## src/rtl/pipe_stage_reg.sv

```systemverilog
// Inter-stage pipeline register: valid/ready handshake with a two-entry skid
// buffer so in_ready comes straight from a flop and never sees out_ready.
module pipe_stage_reg #(
  parameter int               WIDTH     = 32,
  parameter int               CHANNELS  = 2,
  parameter logic [WIDTH-1:0] RESET_VAL = '0
) (
  input  logic                      clk,
  input  logic                      rst_n,
  input  logic                      flush,
  input  logic                      in_valid,
  output logic                      in_ready,
  input  logic [CHANNELS*WIDTH-1:0] in_data,
  output logic                      out_valid,
  input  logic                      out_ready,
  output logic [CHANNELS*WIDTH-1:0] out_data,
  output logic [1:0]                occupancy
);

  localparam int DW = CHANNELS * WIDTH;

  logic [DW-1:0] rst_word;
  assign rst_word = {CHANNELS{RESET_VAL}};

  logic          main_v_q, main_v_d;
  logic [DW-1:0] main_d_q, main_d_d;
  logic          skid_v_q, skid_v_d;
  logic [DW-1:0] skid_d_q, skid_d_d;
  logic          in_ready_q, in_ready_d;

  logic accept;
  logic take;

  assign accept = in_valid & in_ready_q;
  assign take   = main_v_q & out_ready;

  // The skid entry is only ever filled while main is full, so an empty main
  // implies an empty skid and the first branch never has to consider skid.
  always_comb begin
    main_v_d   = main_v_q;
    main_d_d   = main_d_q;
    skid_v_d   = skid_v_q;
    skid_d_d   = skid_d_q;
    if (flush) begin
      main_v_d = 1'b0;
      skid_v_d = 1'b0;
    end else if (!main_v_q) begin
      if (accept) begin
        main_v_d = 1'b1;
        main_d_d = in_data;
      end
    end else if (take) begin
      if (skid_v_q) begin
        main_d_d = skid_d_q;
        skid_v_d = 1'b0;
      end else if (accept) begin
        main_d_d = in_data;
      end else begin
        main_v_d = 1'b0;
      end
    end else if (accept) begin
      skid_v_d = 1'b1;
      skid_d_d = in_data;
    end
    in_ready_d = ~skid_v_d;
  end

  always_ff @(posedge clk or negedge rst_n) begin
    if (!rst_n) begin
      main_v_q   <= 1'b0;
      main_d_q   <= rst_word;
      skid_v_q   <= 1'b0;
      skid_d_q   <= rst_word;
      in_ready_q <= 1'b1;
    end else begin
      main_v_q   <= main_v_d;
      main_d_q   <= main_d_d;
      skid_v_q   <= skid_v_d;
      skid_d_q   <= skid_d_d;
      in_ready_q <= in_ready_d;
    end
  end

  assign in_ready  = in_ready_q;
  assign out_valid = main_v_q;
  assign out_data  = main_d_q;
  assign occupancy = {1'b0, main_v_q} + {1'b0, skid_v_q};

endmodule
```

## config.mk

```make
export PLATFORM = ihp-sg13g2
export DESIGN_NAME = pipe_stage_reg
export DESIGN_NICKNAME = d
export VERILOG_FILES = /design/src/rtl/pipe_stage_reg.sv
export SDC_FILE = /design/constraint.sdc
export NUM_CORES = 1
export LEC_CHECK = 0
export BUFFER_PORTS_ARGS = -buffer_cell sg13g2_buf_2
export CAP_MARGIN = 15
export CELL_PAD_IN_SITES_DETAIL_PLACEMENT = 2
export CELL_PAD_IN_SITES_GLOBAL_PLACEMENT = 2
export CORE_MARGIN = 20
export CORE_UTILIZATION = 37
export CTS_CLUSTER_SIZE = 5
export DETAILED_ROUTE_END_ITERATION = 16
export PLACE_DENSITY = 0.86
export SYNTH_ARGS = -nofsm -noshare
export SYNTH_HDL_FRONTEND = slang
export SYNTH_SLANG_ARGS = --single-unit
```

## constraint.sdc

```tcl
create_clock -name clk -period 0.9 [get_ports clk]
set_input_delay 0.18 -clock clk [delete_from_list [all_inputs] [get_ports clk]]
set_output_delay 0.18 -clock clk [all_outputs]
set_load 0.005 [all_outputs]
```

==> Flow_metrics.wiki, run 1 <==
{| class="wikitable"
! Metric !! Value
|-
| Minimum period implied by the final worst setup slack || approximately 1.1 ns
|-
| Slowest cell on the critical path || sg13g2_dfrbpq_2
|-
| Via total after detailed routing || 3982
|-
| Count of antenna diodes in the layout || 0
|-
| Violations in the final reports || fanout limit, setup timing
|-
| Cell type contributing the most total cell area after synthesis || sg13g2_dfrbpq_1
|-
| Delay of the slowest critical-path stage || about 0.21 ns
|-
| Cell family with most CP delay || buffers and inverters
|-
| Max-fanout violation count || 1
|-
| Wire length per cell after detailed routing || roughly 40 um
|-
| Final count of negative-setup-slack endpoints || approximately 130
|-
| Seq pwr share || about half
|-
| Share of the synthesized area in the top cell type || roughly three fifths
|-
| Unrepaired setup endpoints after global routing || true
|-
| Most used DFF post-synth || sg13g2_dfrbpq_1
|-
| Synthesized area divided by synthesized cell count || 29.56 um^2
|-
| Cell count after synthesis || 360
|-
| Wire length of the first global-routing pass || between 30 and 40 mm
|-
| Pint || approximately 16 mW
|-
| Switching portion of total power || between 10% and 20%
|-
| Count of input and output buffers || approximately 140
|-
| Final Instance Area || between 15000 and 20000 um^2
|-
| Initial Util || a little under two fifths
|-
| Capturing element type of the critical path || register
|-
| Number of buffers and inverters on the critical path || 5
|-
| Clock net sink count || around 130
|-
| Die Span Y || about 210 um
|-
| Cell Count, Final, Fillers Out || 656
|-
| Critical path type || reg2reg
|-
| Global router's overall resource usage || roughly 7.3%
|-
| Clock Tree Root || sg13g2_buf_8
|-
| Critical path required time || about 1.2 ns
|-
| Final clock skew || 0.009399 ns
|-
| Biggest fanout along the worst timing path || 7
|-
| Number of buffers created by CTS || 49
|-
| Top cell types by occurrence after synthesis || 192 x sg13g2_mux2_1, 131 x sg13g2_dfrbpq_1, 9 x sg13g2_buf_8, 6 x sg13g2_buf_16, 6 x sg13g2_buf_4
|-
| Worst vdd ir || about 15 mV
|-
| Largest net degree at the start of global routing || 17
|-
| Net load switching power || ~3.6 mW
|-
| Post-synthesis instance area || 10640 um^2
|-
| # IOs || between 100 and 150
|-
| Slew at the pin closest to its max-slew limit || ~0.2 ns
|-
| Standard cell area after detailed placement || approximately 12000 um^2
|-
| Number of failing hold endpoints at the final stage || 0
|-
| DRC violations left || 0
|-
| Comb pwr share || between 10% and 20%
|-
| Floorplan die area || about 44000 um^2
|-
| Cell-by-cell listing of the critical path || buf_8 > inv_8 > nor4_2 > buf_2 > buf_16 > buf_1 > mux2_1
|-
| Number of antenna violations at the first check in global routing || 0
|-
| Number of detailed-routing iterations run before antenna repair || 4
|-
| Final net count || 723
|-
| Post-DRT Antenna Nets || 0
|-
| Most repeated cell in the gate-level netlist after synthesis || sg13g2_mux2_1
|-
| Site Rows || 44
|-
| Final number of max-transition violations || 0
|-
| Clock slew at reported path FFs || 0.03 ns
|-
| Clock power share || between 30 and 40%
|-
| Clock tree from TritonCTS || built
|-
| Iteration-0 DRC Markers || between 100 and 150
|-
| Launching element type of the critical path || register
|-
| Routed vias/inst || roughly 6.1
|-
| Area of the placeable core || between 20000 and 30000 um^2
|-
| YS warnings || 1
|-
| # Max-Cap Violations || 0
|-
| Worst hold path class || in2reg
|-
| Die X-Extent || between 200 and 250 um
|-
| Total overflow reported by the global router || 0
|-
| Result of the run || complete, but fails checks
|-
| Buffer levels on the longest clock path || 3
|-
| F_max || roughly 870 MHz
|-
| Final Core Density || 54.95%
|-
| Vias in the first global route || 4516
|-
| Leakage power || 967.9 nW
|-
| Proportion of layout cells with a drive suffix above 1 || approximately 40%
|-
| Placed instance count || ~550
|-
| Distinct cell type count of the synthesized netlist || 15
|-
| Latest clock arrival within the worst-skew pair || 0.37 ns
|-
| Share of the clock period used by the worst path || 127.6%
|-
| PD cells || 1298 nW/um^2
|-
| Synthesized flop and latch total || about 130
|-
| Net count after synthesis || between 400 and 500
|-
| Part of the Yosys area used for sequential elements || 60.31%
|-
| Cell types occupying the most area after synthesis || sg13g2_dfrbpq_1 60%, sg13g2_mux2_1 33%, sg13g2_buf_16 2.6%
|-
| Final WS setup || -0.2485 ns
|-
| Area delta synth->final || 45.12%
|-
| Count of inserted tapcells || 0
|-
| CP arrival || about 1.4 ns
|-
| Worst slew margin relative to its limit || 92.05%
|-
| Number of levels the H-tree was split into || 5
|-
| WL final || roughly 26 mm
|-
| Dpl hpwl || between 15 and 20 mm
|-
| Final RePlAce weighted congestion || 0.5578
|}
-- metal layers --
layer | track usage (%) | wire (um) | vias up
Metal3 | 11.58 | 10720 | 28
Metal5 | 0 | 0 | -
Metal4 | 0 | 180 | 0
Metal1 | - | - | 2014
Metal2 | 18.39 | 14800 | 1940
-- state kept, by name, summed over array words and instances (netlist names) --
register   count
out_data      64
in_ready       1
skid_d_q      64
skid_v_q       1
out_valid      1
-- area by class of cell --
cell class / count / area [um^2]
Clock buffer: 50 / 1511
Multi-Input combinational cell: 202 / 3616
Inverter: 5 / 47.17
Clock inverter: 3 / 16.33
Sequential cell: 131 / 6419
Fill cell: 1456 / 12660
Timing Repair Buffer: 265 / 3832
-- worst paths after layout --
kind	from	end	slack [ns]	cells past startpoint
worst min-delay path	in_data[26]	skid_d_q[26]	0.02	2
worst max-delay path	out_valid	skid_d_q[1]	-0.25	7
min in group asynchronous	rst_n	skid_d_q[9]	0.12	1
worst max register to register	out_valid	skid_d_q[1]	-0.25	7
worst min register to register	out_data[0]	out_data[0]	0.31	1
max in group asynchronous	rst_n	out_data[39]	0.46	3
-- worst reg2reg max path, stage by stage (launching register included) --
cell and delay (ns):
sg13g2_dfrbpq_2 0.21, sg13g2_buf_8 0.09, sg13g2_inv_8 0.03, sg13g2_nor4_2 0.19, sg13g2_buf_2 0.16, sg13g2_buf_16 0.10
sg13g2_buf_1 0.08, sg13g2_mux2_1 0.16
-- power groups by stage --
| stage | Combinational, mW | Sequential [mW] | Clock (mW) |
|---|---|---|---|
| 6_report | 2.30 | 10.2 | 7.50 |
| 3_5_place_dp | 2.04 | 10.2 | 0 |
| 4_1_cts | 2.18 | 10.2 | 7.52 |
| 3_3_place_gp | 1.95 | 10.2 | 0 |
| 2_1_floorplan | 1.09 | 10.1 | 0 |
| 5_1_grt | 2.50 | 10.4 | 7.89 |
-- cells in the final DEF (no fill, tap or decap) --
master,n
sg13g2_nand2b_2,1
sg13g2_dfrbpq_1,130
sg13g2_buf_4,3
sg13g2_nor4_2,1
sg13g2_mux2_1,192
sg13g2_buf_1,27
sg13g2_a221oi_1,3
sg13g2_or2_1,1
sg13g2_a21oi_1,1
sg13g2_buf_8,57
sg13g2_inv_1,5
sg13g2_buf_2,155
sg13g2_nand2_2,1
sg13g2_dlygate4sd3_1,33
sg13g2_inv_4,1
sg13g2_inv_2,1
sg13g2_o21ai_1,1
sg13g2_xor2_1,1
sg13g2_inv_8,1
sg13g2_dfrbpq_2,1
sg13g2_buf_16,40
-- cells by family after synthesis --
kind of cell | share of synthesized area [%]
muxes | 32.74
DFF | 60.31
buffers and inverters | 5.712
AOI/OAI and AO/OA | 0.5797
and+or+nand+nor | 0.5286
xor gates and xnor gates | 0.1364
-- stage by stage --
step,setup slack [ns],setup TNS (ns),power [mW],hold WS [ns]
after floorplan,-0.1057,-9.715,11.17,0.2327
after global placement,-0.2192,-23.89,12.14,0.3076
after detailed placement,-0.4302,-29.50,12.29,0.3099
after CTS,-0.2503,-24.95,19.93,0.0005227
after global routing,-0.3134,-34.50,20.75,-0.003305
final,-0.2485,-26.21,20.05,0.02094
-- timing repair --
action	in CTS	in global routing
gates resized for setup	46	31
hold endpoints to repair	11	22
hold buffers	11	22
setup buffers	16	8
endpoints found under the setup margin	132	132
pin swaps	3	2
Power figures use the tool's default switching activity.
==> inputs of run 2 (changes only) <==
==> constraint.sdc (replaced) <==
create_clock -name clk -period 0.9 [get_ports clk]
set_input_delay 0.135 -clock clk [delete_from_list [all_inputs] [get_ports clk]]
set_output_delay 0.135 -clock clk [all_outputs]
set_load 0.005 [all_outputs]
==> Flow_metrics.wiki, run 2 (synthesis results as in run 1) <==
{| class="wikitable"
! Metric !! Value
|-
| Most frequent cells in the layout || 192 x sg13g2_mux2_1, 160 x sg13g2_buf_2, 129 x sg13g2_dfrbpq_1 (was 192 x sg13g2_mux2_1, 155 x sg13g2_buf_2, 130 x sg13g2_dfrbpq_1)
|-
| Number of failing hold endpoints at the final stage || 0 (unchanged)
|-
| Max-fanout violation count || 1 (unchanged)
|-
| Number of levels the H-tree was split into || 5 (unchanged)
|-
| Initial Util || 37.87% (unchanged)
|-
| Largest net degree at the start of global routing || 17 (unchanged)
|-
| Pint || 16.52 mW (was 16.49 mW)
|-
| # Max-Cap Violations || 0 (unchanged)
|-
| Final Instance Area || 15590 um^2 (was 15440 um^2)
|-
| Global router's overall resource usage || 8.548% (was 7.303%)
|-
| Power consumption || 20.23 mW (was 20.05 mW)
|-
| Number of instances on the worst hold path || 3 (was 2)
|-
| Post-DRT Antenna Nets || 0 (unchanged)
|-
| Clock Tree Root || sg13g2_buf_8 (unchanged)
|-
| Vias in the first global route || 4883 (was 4516)
|-
| Slowest cell on the critical path || sg13g2_a221oi_1 (was sg13g2_dfrbpq_2)
|-
| Area of the placeable core || 28100 um^2 (unchanged)
|-
| Worst slew margin relative to its limit || 90.86% (was 92.05%)
|-
| Placed instance count || 549 (was 553)
|-
| Sequential Area || 6421 um^2 (was 6419 um^2)
|-
| PD cells || 1298 nW/um^2 (about the same)
|-
| Clock net sink count || 131 (unchanged)
|-
| Worst vdd ir || 19.52 mV (was 15.37 mV)
|-
| Number of antenna violations at the first check in global routing || 0 (unchanged)
|-
| Comb pwr share || 11.8% (was 11.5%)
|-
| Clock slew at reported path FFs || 0.03 ns (about the same)
|-
| Count of inserted tapcells || 0 (unchanged)
|-
| Wire length per cell after detailed routing || 41.05 um (was 39.17 um)
|-
| Worst path depth || 6 (was 7)
|-
| Switching portion of total power || 18.32% (was 17.73%)
|-
| Count of input and output buffers || 136 (unchanged)
|-
| Proportion of layout cells with a drive suffix above 1 || 37.96% (was 39.94%)
|-
| Final net count || 752 (was 723)
|-
| Count of antenna diodes in the layout || 0 (unchanged)
|-
| Net load switching power || 3.706 mW (was 3.554 mW)
|-
| Number of filler cells placed in the layout || 1475 (was 1456)
|-
| Cell-by-cell listing of the critical path || nand2b_2 > a221oi_1 > buf_2 > buf_8 > buf_16 > mux2_1 (was buf_8 > inv_8 > nor4_2 > buf_2 > buf_16 > buf_1 > mux2_1)
|-
| WL final || 28.12 mm (was 25.69 mm)
|-
| Cell family with most CP delay || buffers and inverters (unchanged)
|-
| F_max || 875.4 MHz (was 870.7 MHz)
|-
| Capturing element type of the critical path || register (unchanged)
|-
| Most frequent standard cell in the layout excluding fill and tap cells || sg13g2_mux2_1 (unchanged)
|-
| Biggest fanout along the worst timing path || 8 (was 7)
|-
| Floorplan die area || 43930 um^2 (unchanged)
|-
| Die Span Y || 209.6 um (unchanged)
|-
| Critical path required time || 1.15 ns (about the same)
|-
| Unrepaired setup endpoints after global routing || true (unchanged)
|-
| Number of buffers and inverters on the critical path || 3 (was 5)
|-
| Cell Count, Final, Fillers Out || 685 (was 656)
|-
| Share of the clock period used by the worst path || 126.9% (was 127.6%)
|-
| Cells on worst reg2reg path || 6 (was 7)
|-
| Standard cell area after detailed placement || 12290 um^2 (was 12410 um^2)
|-
| Final clock skew || 0.008161 ns (was 0.009399 ns)
|-
| Total overflow reported by the global router || 0 (unchanged)
|-
| Violations in the final reports || fanout limit, setup timing (unchanged)
|-
| Wire length of the first global-routing pass || 41.55 mm (was 35.96 mm)
|-
| CP arrival || 1.39 ns (was 1.40 ns)
|-
| Leakage power || 951.7 nW (was 967.9 nW)
|-
| Delay of the slowest critical-path stage || 0.19 ns (was 0.21 ns)
|-
| Hold Worst Slack || 0.03748 ns (was 0.02094 ns)
|-
| Number of buffers created by CTS || 49 (unchanged)
|-
| Via total after detailed routing || 4187 (was 3982)
|-
| Worst hold path class || in2reg (unchanged)
|-
| Critical path type || reg2reg (unchanged)
|-
| # IOs || 137 (unchanged)
|-
| Latest clock arrival within the worst-skew pair || 0.37 ns (about the same)
|-
| Site Rows || 44 (unchanged)
|-
| DRC violations left || 0 (unchanged)
|-
| Number of detailed-routing iterations run before antenna repair || 4 (unchanged)
|-
| Area occupied by multi-input gates || 3616 um^2 (unchanged)
|-
| Dpl hpwl || 16.60 mm (was 16.72 mm)
|-
| Minimum period implied by the final worst setup slack || 1.142 ns (was 1.149 ns)
|-
| Final RePlAce weighted congestion || 0.5569 (was 0.5578)
|-
| Slew at the pin closest to its max-slew limit || 0.2291 ns (was 0.1993 ns)
|-
| Final count of negative-setup-slack endpoints || 131 (was 132)
|-
| Die X-Extent || 209.6 um (unchanged)
|-
| Area delta synth->final || 46.48% (was 45.12%)
|-
| Clock power share || 37.4% (about the same)
|-
| Launching element type of the critical path || register (unchanged)
|-
| Final number of max-transition violations || 0 (unchanged)
|-
| Buffer levels on the longest clock path || 3 (unchanged)
|-
| Result of the run || complete, but fails checks (unchanged)
|-
| Iteration-0 DRC Markers || 196 (was 144)
|-
| Clock tree from TritonCTS || built (unchanged)
|-
| Seq pwr share || 50.8% (was 51.1%)
|-
| Routed vias/inst || 6.112 (was 6.070)
|-
| Final WS setup || -0.2424 ns (was -0.2485 ns)
|}
[run 2: cell count changes in the layout (fill, tap and decap cells not counted), moves of 4 or more]
cell	before	now
sg13g2_dlygate4sd3_1	33	65
sg13g2_buf_16	40	29
sg13g2_buf_2	155	160
sg13g2_buf_8	57	61
[run 2: final timing paths]
path / startpoint / end / slack (ns)
worst max-delay path: in_ready / out_data[61] / -0.24
worst min-delay path: out_ready / in_ready / 0.04
worst max register to register: in_ready / out_data[61] / -0.24
worst min register to register: out_data[34] / out_data[34] / 0.32
max in group asynchronous: rst_n / skid_d_q[35] / 0.43
min in group asynchronous: rst_n / skid_d_q[42] / 0.18
[run 2: power by group through the flow]
stage | Combinational (mW) | Clock (mW) | Sequential, mW
floorplan | 1.09 | 0 | 10.1
global placement | 1.92 | 0 | 10.2
detailed placement | 2.00 | 0 | 10.3
CTS | 2.32 | 7.52 | 10.2
global route | 2.58 | 7.96 | 10.4
finish | 2.39 | 7.58 | 10.3
[run 2: repair_timing]
action                                  in CTS  in global routing
setup buffers                               16                  4
resized for setup                           42                 10
endpoints found under the setup margin     131                134
hold buffers                                65                  0
hold endpoints to repair                    67                  0
pin swaps                                    4                  3
[run 2: stage by stage]
step,utilization (%),worst slack (ns),TNS (ns)
after floorplan,-,-0.1057,-9.715
after global placement,43.74,-0.2411,-26.49
after detailed placement,43.74,-0.3075,-30.31
after CTS,55.10,-0.1725,-17.73
after global routing,55.47,-0.3091,-30.87
final,55.47,-0.2424,-23.60
[run 2: cell type report]
class | instances | share of cell area (%)
Inverter | 5 | 0.2212
Clock inverter | 3 | 0.1048
Timing Repair Buffer | 294 | 25.58
Clock buffer | 50 | 9.696
Multi-Input combinational cell | 202 | 23.20
Sequential cell | 131 | 41.19
[run 2: layer usage]
metal / GRT usage [%] / share of wire [%] / vias up / wire length [um]
Metal5: 0 / 0 / - / 0
Metal1: - / - / 2063 / -
Metal2: 23.33 / 60 / 2078 / 16970
Metal3: 12.12 / 39 / 46 / 10890
Metal4: 0.06028 / 0.91 / 0 / 257
[run 2: tightest hold or removal path: cells and delay by family]
kind / cells / cell delay [ns]
compound gates: 1 / 0.07
buf+inv: 2 / 0.17
